[src/rtl/rr_arb_pkg.sv]
// Shared types and helpers for the round-robin select arbiter and its mux tests.
package rr_arb_pkg;

  localparam int unsigned RR_ARB_N_DEFAULT = 4;

  typedef enum logic {ARB_IDLE, ARB_BUSY} arb_state_t;

  // Binary index of a one-hot vector; an all-zero vector maps to 0.
  function automatic int unsigned onehot_to_idx(input logic [31:0] oh);
    int unsigned r;
    r = 0;
    for (int unsigned i = 0; i < 32; i++) begin
      if (oh[i]) r = r | i;
    end
    return r;
  endfunction

endpackage

[src/rtl/rr_arb_pick.sv]
// Combinational round-robin pick: rotate by ptr, find first set bit, unrotate.
module rr_arb_pick
  import rr_arb_pkg::*;
#(
  parameter int unsigned N     = RR_ARB_N_DEFAULT,
  parameter int unsigned IDX_W = $clog2(N)
) (
  input  logic [N-1:0]     req_i,
  input  logic [IDX_W-1:0] ptr_i,
  output logic [N-1:0]     pick_o,
  output logic [IDX_W-1:0] idx_o
);

  logic [N-1:0] rot;
  logic [N-1:0] first;
  logic         found;
  int unsigned  ptr_u;

  always_comb begin
    ptr_u  = 32'(ptr_i);
    rot    = '0;
    first  = '0;
    found  = 1'b0;
    pick_o = '0;
    for (int unsigned i = 0; i < N; i++) begin
      rot[i] = req_i[IDX_W'((i + ptr_u) % N)];
    end
    for (int unsigned i = 0; i < N; i++) begin
      if (!found && rot[i]) begin
        first[i] = 1'b1;
        found    = 1'b1;
      end
    end
    for (int unsigned i = 0; i < N; i++) begin
      if (first[i]) pick_o[IDX_W'((i + ptr_u) % N)] = 1'b1;
    end
    idx_o = IDX_W'(onehot_to_idx(32'(pick_o)));
  end

endmodule

[src/rtl/rr_sel_arbiter.sv]
// Round-robin arbiter producing a registered one-hot mux select held until done_i.
// Optional hold watchdog enabled by defining RR_ARB_TIMEOUT_EN.
module rr_sel_arbiter
  import rr_arb_pkg::*;
#(
  parameter int unsigned N        = RR_ARB_N_DEFAULT,
  parameter int unsigned IDX_W    = $clog2(N),
  parameter int unsigned MAX_HOLD = 15
) (
  input  logic             clk_i,
  input  logic             rst_i,
  input  logic [N-1:0]     req_i,
  input  logic             done_i,
  output logic [N-1:0]     gnt_o,
  output logic             gnt_valid_o,
  output logic [IDX_W-1:0] gnt_idx_o,
  output logic             timeout_o
);

  arb_state_t       state_q, state_d;
  logic [IDX_W-1:0] ptr_q, ptr_d;
  logic [N-1:0]     gnt_q, gnt_d;
  logic [IDX_W-1:0] idx_q, idx_d;

  logic [IDX_W-1:0] pick_ptr;
  logic [IDX_W-1:0] ptr_next;
  logic [N-1:0]     pick_oh;
  logic [IDX_W-1:0] pick_idx;
  logic             grant_load;
  logic             wd_expire;
  logic             release_now;

  rr_arb_pick #(
    .N     (N),
    .IDX_W (IDX_W)
  ) u_pick (
    .req_i  (req_i),
    .ptr_i  (pick_ptr),
    .pick_o (pick_oh),
    .idx_o  (pick_idx)
  );

  assign ptr_next = (idx_q == IDX_W'(N - 1)) ? '0 : idx_q + IDX_W'(1);

  // On a release the pick already uses the advanced pointer, giving a bubble-free regrant.
  always_comb begin
    state_d     = state_q;
    ptr_d       = ptr_q;
    gnt_d       = gnt_q;
    idx_d       = idx_q;
    pick_ptr    = ptr_q;
    grant_load  = 1'b0;
    release_now = 1'b0;
    case (state_q)
      ARB_IDLE: begin
        if (|req_i) begin
          gnt_d      = pick_oh;
          idx_d      = pick_idx;
          grant_load = 1'b1;
          state_d    = ARB_BUSY;
        end
      end
      ARB_BUSY: begin
        release_now = done_i | wd_expire;
        if (release_now) begin
          ptr_d    = ptr_next;
          pick_ptr = ptr_next;
          if (|req_i) begin
            gnt_d      = pick_oh;
            idx_d      = pick_idx;
            grant_load = 1'b1;
          end else begin
            gnt_d   = '0;
            idx_d   = '0;
            state_d = ARB_IDLE;
          end
        end
      end
      default: state_d = ARB_IDLE;
    endcase
  end

  always_ff @(posedge clk_i) begin
    if (rst_i) begin
      state_q <= ARB_IDLE;
      ptr_q   <= '0;
      gnt_q   <= '0;
      idx_q   <= '0;
    end else begin
      state_q <= state_d;
      ptr_q   <= ptr_d;
      gnt_q   <= gnt_d;
      idx_q   <= idx_d;
    end
  end

`ifdef RR_ARB_TIMEOUT_EN
  localparam int unsigned HOLD_W = $clog2(MAX_HOLD + 1);

  logic [HOLD_W-1:0] hold_q, hold_d;
  logic              timeout_q;

  // hold_q counts BUSY cycles already elapsed, so expiry fires in the MAX_HOLD-th one.
  assign wd_expire = (state_q == ARB_BUSY) && (hold_q == HOLD_W'(MAX_HOLD - 1));

  always_comb begin
    hold_d = '0;
    if (!grant_load && state_q == ARB_BUSY) hold_d = hold_q + HOLD_W'(1);
  end

  always_ff @(posedge clk_i) begin
    if (rst_i) begin
      hold_q    <= '0;
      timeout_q <= 1'b0;
    end else begin
      hold_q    <= hold_d;
      timeout_q <= wd_expire & ~done_i;
    end
  end

  assign timeout_o = timeout_q;
`else
  assign wd_expire = 1'b0;
  assign timeout_o = 1'b0;
`endif

  assign gnt_o       = gnt_q;
  assign gnt_valid_o = |gnt_q;
  assign gnt_idx_o   = idx_q;

endmodule

[config.mk]
export PLATFORM = ihp-sg13g2
export DESIGN_NAME = rr_sel_arbiter
export DESIGN_NICKNAME = d
export VERILOG_FILES = /design/src/rtl/rr_arb_pkg.sv /design/src/rtl/rr_arb_pick.sv /design/src/rtl/rr_sel_arbiter.sv
export SDC_FILE = /design/constraint.sdc
export NUM_CORES = 1
export LEC_CHECK = 0
export BUFFER_PORTS_ARGS = -buffer_cell sg13g2_buf_2
export CORE_AREA = 22 22 85 88
export CTS_BUF_LIST = sg13g2_buf_8
export CTS_CLUSTER_SIZE = 5
export DETAILED_ROUTE_END_ITERATION = 6
export DIE_AREA = 0 0 107 110
export PLACE_DENSITY = 0.56
export SLEW_MARGIN = 30
export SYNTH_ARGS = -nofsm -noshare
export SYNTH_HDL_FRONTEND = slang
export SYNTH_SLANG_ARGS = --single-unit
[constraint.sdc]
create_clock -name clk_i -period 1.9 [get_ports clk_i]
set_clock_uncertainty 0.05 [all_clocks]
set_input_delay 0.285 -clock clk_i [delete_from_list [all_inputs] [get_ports clk_i]]
set_output_delay 0.285 -clock clk_i [all_outputs]
set_load 0.01 [all_outputs]
==> metrics.md, run 1 <==
| Metric | Value |
|---|---|
| Status | complete, no violations |
| IO Pins | 15 |
| Post-CTS sizing | 0 |
| Least-Margin Pin Slew | 396 ps |
| Vias per inst | 5.57 |
| Hold crit path type | in -> reg |
| CP startpoint kind | register |
| Final net count | 106 |
| Reg clk slew, reported paths | 20 ps |
| Remaining routing DRC violations | 0 |
| DR iter-0 viols | 46 |
| Fin crit share | 0.711 |
| CTS tree | built |
| Sequential share of the synthesized area | 0.419 |
| DRT Pass-1 Iters | 3 |
| Longest Clk Path Bufs | 2 |
| Worst vdd ir | 1.78 mV |
| Number of global-route vias before repair | 540 |
| # diodes | 0 |
| Die area | about 12,000 sq um |
| Gate power share | 0.143 |
| Wire length on Metal3 | ~1000 um |
| Mean Syn Cell Area | 14.4 sq um |
| Final min period | roughly 1400 ps |
| Avg WL per Cell | about 21 um |
| Synth Register Bits | 9 |
| Main area contributors after synthesis | dfrbpq_1, nor2b_1, o21ai_1 |
| Number of instances in the placed design | between 90 and 100 |
| Worst-Skew Late Latency | 120 ps |
| Vias | 546 |
| Root buffer cell | buf_8 |
| P_int | 0.000428 W |
| Final non-filler cell total | between 90 and 100 |
| Fmax | 0.740 GHz |
| Die Span Y | 110 um |
| Register Area | 441 sq um |
| Final setup viols | 0 |
| Setup crit end kind | register |
| Fillers | ~280 |
| Yosys top cell by area | dfrbpq_1 |
| Synth Instances | between 70 and 80 |
| Tapcells inserted | 0 |
| Num CTS Buffers | 3 |
| Mapped Area | 1050 sq um |
| Metal4 WL post-DR | 8 um |
| CTS Sinks | 9 |
| Gr usage total | 0.0254 |
| Worst slew margin | 0.842 |
| Final wirelength | about 2000 um |
| Layout cell share with drive strength beyond 1 | 0.204 |
| Top FF cell, synth | dfrbpq_1 |
| RSZ-0062 raised after global routing | false |
| Hold WS | 240 ps |
| CTS H-tree lvls | 1 |
| WP data required | 1850 ps |
| GPL Wtd Cong | 0.494 |
| Final ANT Viol Nets | 0 |
| Setup tns final | 0 ps |
| Max-fanout violation count | 0 |
| YS warnings | 1 |
| Switch share | 0.189 |
| P&R area growth vs syn | 24.0% |
| Worst EP arrival | between 1000 and 1500 ps |
| Highest Signal Layer | Metal4 |
| Share of the synthesized area in the top cell type | 0.419 |
| Initial antenna violation count | 0 |
| Metal2 Wirelength | 1010 um |
| Post-synth cell types | 24 |
| Pins Over Slew Limit | 0 |
| IO buf count | 13 |
| Final hold vios | 0 |
| Initial Utilization | 0.260 |
| Hold-fix buffers, CTS | 0 |
| Detail Placement HPWL | about 1700 um |
| Max-cap check violation count | 0 |
| Core area | 4040 sq um |
| Max FO, Critical Path | 5 |
| Sw power | 0.0000994 W |
| Pwr dens | 404 nW/um^2 |
| Most common cell after layout, fill and taps aside | buf_2 |
| Num rows | 17 |
| Clock power frac | 0.319 |
| Largest net degree at the start of global routing | 9 |
| First-pass GRT wire length | about 3200 um |
| Die X-Extent | 107 um |
| Sequential power share | 0.538 |
| # Post-CTS Setup Buffers | 0 |
| Footprint of the multi-input gates | 544 sq um |
| Static leakage power | 175 nW |
| Most frequent cells in the layout | buf_2, dfrbpq_1, tiehi, nor2_1, nor2b_1 |
| Remaining Overflow, GRT | 0 |
| WS Path Type | reg -> reg |
==> power groups by stage <==
stage	registers [W]	clock network [W]	logic, W
finish	0.000283	0.000168	0.0000755
floorplan	0.000285	0	0.0000466
global placement	0.000285	0	0.0000751
detailed placement	0.000286	0	0.0000750
global route	0.000285	0.000180	0.0000837
CTS	0.000284	0.000172	0.0000756
==> final timing paths <==
check,startpoint,endpoint,slack [ps],depth (start not counted)
worst max-delay path,state_q,gnt_o[3],550,6
worst min-delay path,rst_i,gnt_o[1],240,2
worst max register to register,state_q,gnt_o[3],550,6
worst min register to register,gnt_o[1],gnt_o[1],260,2
==> state kept, by name, summed over array words and instances (netlist names) <==
| signal | flops |
|---|---|
| gnt_o | 4 |
| ptr_q | 2 |
| gnt_idx_o | 2 |
| state_q | 1 |
==> area by class of cell <==
cell class / instances / share of cell area
Tie cell: 10 / 0.0556
Sequential cell: 9 / 0.338
Clock inverter: 1 / 0.00417
Timing Repair Buffer: 15 / 0.102
Inverter: 6 / 0.0292
Clock buffer: 3 / 0.0542
Multi-Input combinational cell: 54 / 0.417
==> through the flow <==
step           setup WS, ps  cell area, sq um   util  power [W]
6_report                548              1300  0.323   0.000527
5_1_grt                 486              1300  0.323   0.000549
4_1_cts                 562              1300  0.323   0.000531
3_5_place_dp            456              1230  0.304   0.000361
3_3_place_gp            436              1230  0.304   0.000360
2_1_floorplan           694              1110      -   0.000331
==> Yosys cell counts (2+ instances only) <==
cell	n
dfrbpq_1	9
nor2_1	8
nor2b_1	8
o21ai_1	7
a21oi_1	6
inv_1	5
nor3_1	5
nand2_1	3
a21o_1	2
a221oi_1	2
buf_1	2
mux2_1	2
mux2_2	2
nand2b_1	2
==> cell families after synthesis <==
kind of cell              after synthesis  share of synthesized area
AOI/OAI and AO/OA                      17                      0.164
xor gates and xnor gates                1                     0.0138
buffers and inverters                   8                     0.0500
DFF                                     9                      0.419
muxes                                   4                     0.0724
other                                   2                     0.0138
and+or+nand+nor                        32                      0.267
==> critical path, stage by stage, from the launching register on <==
cell	delay, ps
dfrbpq_1	220
nand2_2	120
mux2_1	180
or2_1	120
a221oi_1	270
mux2_1	170
nor2b_1	100
==> per-layer routing <==
layer / vias up / global-route usage
Metal5: - / 0
Metal2: 247 / 0.0625
Metal3: 2 / 0.0414
Metal1: 297 / -
Metal4: 0 / 0
No activity file was read; power rests on OpenSTA's default activity.
==> run 2, diff against run 1 <==
--- a/config.mk
+++ b/config.mk
@@ -5,13 +5,14 @@
 export SDC_FILE = /design/constraint.sdc
 export NUM_CORES = 1
 export LEC_CHECK = 0
+export ABC_AREA = 1
 export BUFFER_PORTS_ARGS = -buffer_cell sg13g2_buf_2
 export CORE_AREA = 22 22 85 88
 export CTS_BUF_LIST = sg13g2_buf_8
 export CTS_CLUSTER_SIZE = 5
 export DETAILED_ROUTE_END_ITERATION = 6
 export DIE_AREA = 0 0 107 110
-export PLACE_DENSITY = 0.56
+export PLACE_DENSITY = 0.64
 export SLEW_MARGIN = 30
 export SYNTH_ARGS = -nofsm -noshare
 export SYNTH_HDL_FRONTEND = slang
==> constraint.sdc (replaced) <==
create_clock -name clk_i -period 1.3 [get_ports clk_i]
set_clock_uncertainty 0.05 [all_clocks]
set_input_delay 0.195 -clock clk_i [delete_from_list [all_inputs] [get_ports clk_i]]
set_output_delay 0.195 -clock clk_i [all_outputs]
set_load 0.01 [all_outputs]
==> metrics.md, run 2 <==
| Metric | Value |
|---|---|
| Longest Clk Path Bufs | 2 |
| Top FF cell, synth | dfrbpq_1 |
| Wire length on Metal3 | 1070 um |
| WP data required | 1250 ps |
| Worst vdd ir | 2.53 mV |
| Number of global-route vias before repair | between 900 and 1,000 |
| Core area | 4040 sq um |
| Hold crit path type | in -> reg |
| Final setup viols | 6 |
| Worst slew margin | 0.887 |
| Status | complete, but fails checks |
| Reg clk slew, reported paths | roughly 30 ps |
| Remaining routing DRC violations | 0 |
| Static leakage power | 134 nW |
| Yosys top cell by area | dfrbpq_1 |
| GPL Wtd Cong | 0.453 |
| Number of instances in the placed design | 165 |
| Die Span Y | 110 um |
| WS Path Type | reg -> reg |
| Final hold vios | 0 |
| Max-fanout violation count | 0 |
| Pins Over Slew Limit | 0 |
| Synth Register Bits | 9 |
| DRT Pass-1 Iters | 4 |
| P&R area growth vs syn | 52.0% |
| Num rows | 17 |
| Critical-path top delay cell | dfrbpq_2 |
| Final ANT Viol Nets | 0 |
| Metal2 Wirelength | 2100 um |
| First-pass GRT wire length | 5020 um |
| Metal4 WL post-DR | 18 um |
| CTS Sinks | 9 |
| Place WS | -332 ps |
| CP Cell Sequence | xnor2_1, nand2_2, nand2_2, nand2_2, nand2_2, nor2_2, buf_1, inv_1, nand3b_1, nor2_1, nor2_2, nand2_2, nand2_2, buf_1, a21oi_1 |
| Max reg flops | 4 |
| Max-cap check violation count | 0 |
| # diodes | 0 |
| Setup crit end kind | register |
| Final wirelength | around 3200 um |
| Most frequent cells in the layout | buf_1, nand2_2, nand2_1, buf_2 |
| Final worst setup slack | -203 ps |
| Count leader, synth | nand2_1 |
| Initial antenna violation count | 0 |
| Die area | 11,800 sq um |
| RSZ-0062 raised after global routing | true |
| Fmax | 0.665 GHz |
| CP startpoint kind | register |
| Pwr dens | 513 nW/um^2 |
| Tapcells inserted | 0 |
| Die X-Extent | 107 um |
| Final non-filler cell total | roughly 190 |
| Detail Placement HPWL | 2450 um |
| Worst-Skew Late Latency | 130 ps |
| Most frequent cells after synthesis | nand2_1, nor2_1, dfrbpq_1, inv_1, nand2_2 |
| CTS H-tree lvls | 1 |
| Mean Syn Cell Area | about 12 sq um |
| Vias | 907 |
| Cell repeated most along the worst path | nand2_2 |
| Layout cell share with drive strength beyond 1 | 0.326 |
| Hold WS | 191 ps |
| Final net count | roughly 200 |
| Vias per inst | 4.85 |
| Root buffer cell | buf_8 |
| Mapped Area | 1340 sq um |
| IO Pins | 15 |
| Failing checks | setup timing |
| Avg WL per Cell | 17.1 um |
| Share of the synthesized area in the top cell type | 0.328 |
| Final min period | roughly 1500 ps |
| Gr usage total | 0.0386 |
| Main area contributors after synthesis | dfrbpq_1, nand2_1, nand2_2 |
| Sequential share of the synthesized area | 0.328 |
| Worst EP arrival | 1450 ps |
| Least-Margin Pin Slew | 284 ps |
| IO buf count | 13 |
| Remaining Overflow, GRT | 0 |
| Max FO, Critical Path | 6 |
| Finished Core Util | 0.506 |
| CTS tree | built |
| Most common cell after layout, fill and taps aside | buf_1 |
| Num CTS Buffers | 3 |
| DR iter-0 viols | 41 |
| Largest net degree at the start of global routing | 8 |
| Post-synth cell types | 22 |
| Fin crit share | 1.16 |
| Synth Instances | between 100 and 150 |
| YS warnings | 1 |
| Delay of the slowest critical-path stage | 200 ps |
| Initial Utilization | 0.333 |
==> run 2: repair_timing <==
item                       in CTS  in global routing
gates resized for setup        14                 12
hold buffers                    0                  0
pin swaps                       9                 16
setup buffers                   9                  9
setup endpoints to repair       6                  6
==> run 2: final timing paths <==
check	startpoint	to	slack, ps	cells after the start
worst max-delay path	gnt_idx_o[0]	gnt_o[3]	-200	15
worst min-delay path	rst_i	state_q	190	2
worst max register to register	gnt_idx_o[0]	gnt_o[3]	-200	15
worst min register to register	gnt_o[2]	gnt_o[2]	260	2
==> run 2: kinds of logic (layout without fill, tap and decap cells) <==
logic type | Yosys count | in the layout | synth area share
xor+xnor | 1 | 1 | 0.0108
simple gates | 79 | 79 | 0.506
other cells | 2 | 10 | 0.0108
compound gates | 13 | 13 | 0.0918
buf+inv | 12 | 75 | 0.0526
flops | 9 | 9 | 0.328
==> run 2: power breakdown <==
part / switching, W / internal (W)
sequential: 0.0000130 / 0.000417
combinational: 0.000204 / 0.000160
clock: 0.0000812 / 0.000172
==> run 2: area by class of cell <==
cell class | instances | area, sq um
Fill cell | 257 | 2000
Multi-Input combinational cell | 93 | 909
Timing Repair Buffer | 60 | 474
Sequential cell | 9 | 445
Tie cell | 10 | 72.6
Clock buffer | 3 | 70.8
Inverter | 11 | 67.1
Clock inverter | 1 | 5.44
==> run 2: routing by layer <==
layer / share of wire / vias to the layer above / GRT usage
Metal4: 0.0056 / 0 / 0
Metal5: 0 / - / 0
Metal3: 0.34 / 10 / 0.0497
Metal1: - / 508 / -
Metal2: 0.66 / 389 / 0.112
==> run 2: critical path, delay by kind of cell (launching register included) <==
family                 cells  cell delay (ps)
XOR/XNOR                   1              160
AO/OA/AOI/OAI              1               60
AND/OR/NAND/NOR           10              710
buffers and inverters      3              190
flip-flops                 1              200
==> run 2: stage by stage <==
stage               power [W]  TNS (ps)  cell area (sq um)
global route          0.00110     -1800               2040
detailed placement   0.000723     -1540               1730
finish                0.00105     -1030               2040
floorplan            0.000605     -91.5               1410
global placement     0.000715     -1170               1730
CTS                   0.00101      -614               1930
==> run 3, diff against run 2 <==
--- a/config.mk
+++ b/config.mk
@@ -13,6 +13,7 @@
 export DETAILED_ROUTE_END_ITERATION = 6
 export DIE_AREA = 0 0 107 110
 export PLACE_DENSITY = 0.64
+export SETUP_SLACK_MARGIN = 0.3
 export SLEW_MARGIN = 30
 export SYNTH_ARGS = -nofsm -noshare
 export SYNTH_HDL_FRONTEND = slang
==> constraint.sdc (replaced) <==
create_clock -name clk_i -period 1.9 [get_ports clk_i]
set_clock_uncertainty 0.05 [all_clocks]
set_input_delay 0.285 -clock clk_i [delete_from_list [all_inputs] [get_ports clk_i]]
set_output_delay 0.285 -clock clk_i [all_outputs]
set_load 0.01 [all_outputs]
==> metrics.md, run 3 (same netlist as run 2, synthesis figures left out) <==
| Metric | Value |
|---|---|
| Max reg flops | 4 |
| Gr usage total | 0.0332 |
| Num rows | 17 |
| Initial Utilization | 0.333 |
| Worst slew margin | 0.857 |
| Reg clk slew, reported paths | 20 ps |
| Num CTS Buffers | 3 |
| First-pass GRT wire length | 4300 um |
| Remaining routing DRC violations | 0 |
| Pwr dens | 368 nW/um^2 |
| IO Pins | 15 |
| IO buf count | 13 |
| Setup tns final | 0 ps |
| Worst reg-to-reg setup slack | 370 ps |
| Die X-Extent | about 110 um |
| Number of global-route vias before repair | 753 |
| Final net count | 170 |
| Worst vdd ir | 5.11 mV |
| Detail Placement HPWL | between 2000 and 2500 um |
| Vias per inst | 5.11 |
| WP buf/inv | 2 |
| Final min period | around 1500 ps |
| Remaining Overflow, GRT | 0 |
| RSZ-0062 raised after global routing | true |
| Total Power | between 0.0006 and 0.0007 W |
| DRT Pass-1 Iters | 4 |
| Hold crit path type | reg -> reg |
| WS Path Type | reg -> reg |
| Final ANT Viol Nets | 0 |
| Longest Clk Path Bufs | 2 |
| Least-Margin Pin Slew | 359 ps |
| Static leakage power | 145 nW |
| P&R area growth vs syn | 38.1% |
| WHS Endpoint | gnt_o[2] |
| Status | complete, no violations |
| CTS H-tree lvls | 1 |
| Layout cell share with drive strength beyond 1 | 0.340 |
| Most frequent cells in the layout | nand2_1, nand2_2, buf_1, buf_2, nor2_1 |
| Family with the most delay on the worst path | simple AND/OR/NAND/NOR gates |
| Die Span Y | around 110 um |
| Cell repeated most along the worst path | nand2_2 |
| Final hold vios | 0 |
| Most common cell after layout, fill and taps aside | nand2_1 |
| Initial antenna violation count | 0 |
| Hold Crit Depth | 2 |
| Final wirelength | 2750 um |
| Fmax | around 0.65 GHz |
| CP startpoint kind | register |
| Fin crit share | 0.804 |
| CP Cell Sequence | nand2_2, nand2b_2, nand2_2, buf_8, o21ai_1, buf_1, nand2_1, nand2_1, nand2_2, nor2_2, nand2_1, nand3_1, nand2_2, nor2b_2, nor2b_1 |
| Avg WL per Cell | 17.0 um |
| Setup crit end kind | register |
| GPL Wtd Cong | ~0.46 |
| Max-cap check violation count | 0 |
| Tapcells inserted | 0 |
| Max FO, Critical Path | 8 |
| Fillers | 258 |
| WP data required | 1850 ps |
| Core area | 4040 sq um |
| CTS Sinks | 9 |
| Root buffer cell | buf_8 |
| Final setup viols | 0 |
| # diodes | 0 |
| Worst-Skew Late Latency | 120 ps |
| Largest net degree at the start of global routing | 9 |
| DR iter-0 viols | 40 |
| Worst EP arrival | between 1000 and 1500 ps |
| Hold_sp | gnt_o[2] |
| Vias | 828 |
| Max-fanout violation count | 0 |
| Worst R2R End | gnt_idx_o[1] |
| R2r startpoint | state_q |
| Delay of the slowest critical-path stage | ~200 ps |
| Critical-path top delay cell | dfrbpq_2 |
| Die area | ~12,000 sq um |
| CTS tree | built |
| Pins Over Slew Limit | 0 |
| Finished Core Util | 0.459 |
| FF-to-FF path depth | 15 |
## run 3: changes by cell type in the layout (fill, tap and decap cells not counted), sizes merged
cell / delta
buf: -25
## run 3: how the worst max path moves through the flow
| stage | from | endpoint | slack (ps) | depth (start not counted) |
|---|---|---|---|---|
| CTS | state_q | gnt_idx_o[0] | 310 | 15 |
| global route | gnt_idx_o[0] | gnt_idx_o[1] | 250 | 14 |
| global placement | done_i | gnt_idx_o[1] | 190 | 15 |
| detailed placement | done_i | gnt_idx_o[0] | 140 | 15 |
| floorplan | done_i | gnt_idx_o[0] | 480 | 15 |
| finish | state_q | gnt_idx_o[1] | 370 | 15 |
## run 3: power breakdown
part           switching [W]  internal [W]
clock network      0.0000495      0.000118
logic               0.000121     0.0000964
registers          0.0000108      0.000286
total               0.000182      0.000500
## run 3: layout make-up
cell class / count / area (sq um) / area share
clock buffers: 3 / 70.8 / 0.0381
repair buffers: 35 / 312 / 0.168
tie cells: 10 / 72.6 / 0.0391
inverters: 11 / 67.1 / 0.0362
clock inverters: 1 / 5.44 / 0.00293
multi-input cells: 93 / 882 / 0.475
flip-flops and latches: 9 / 446 / 0.240
## run 3: metrics by stage
step | std cells | instance area [sq um] | setup WS, ps | hold WS [ps]
floorplan | 124 | 1400 | 476 | 261
global placement | 137 | 1520 | 190 | 255
detailed placement | 137 | 1520 | 139 | 255
CTS | 145 | 1640 | 311 | 264
global route | 162 | 1860 | 253 | 279
finish | 162 | 1860 | 372 | 258
## run 3: layer usage
| layer | vias to the layer above | track usage | wire length [um] |
|---|---|---|---|
| Metal5 | - | 0 | 0 |
| Metal2 | 345 | 0.0927 | 1600 |
| Metal1 | 458 | - | - |
| Metal4 | 0 | 0 | 137 |
| Metal3 | 25 | 0.0452 | 1010 |
## run 3: worst min-delay path, cell delays in order (launching register included)
cell	delay [ps]
dfrbpq_1	180
nand2_1	40
a21oi_1	50
## run 3: repair_timing
| action | in CTS | in global routing |
|---|---|---|
| hold buffers | 0 | 0 |
| setup endpoints to repair | 2 | 5 |
| resized for setup | 3 | 20 |
| setup buffers | 4 | 17 |
| pin swaps | 3 | 14 |
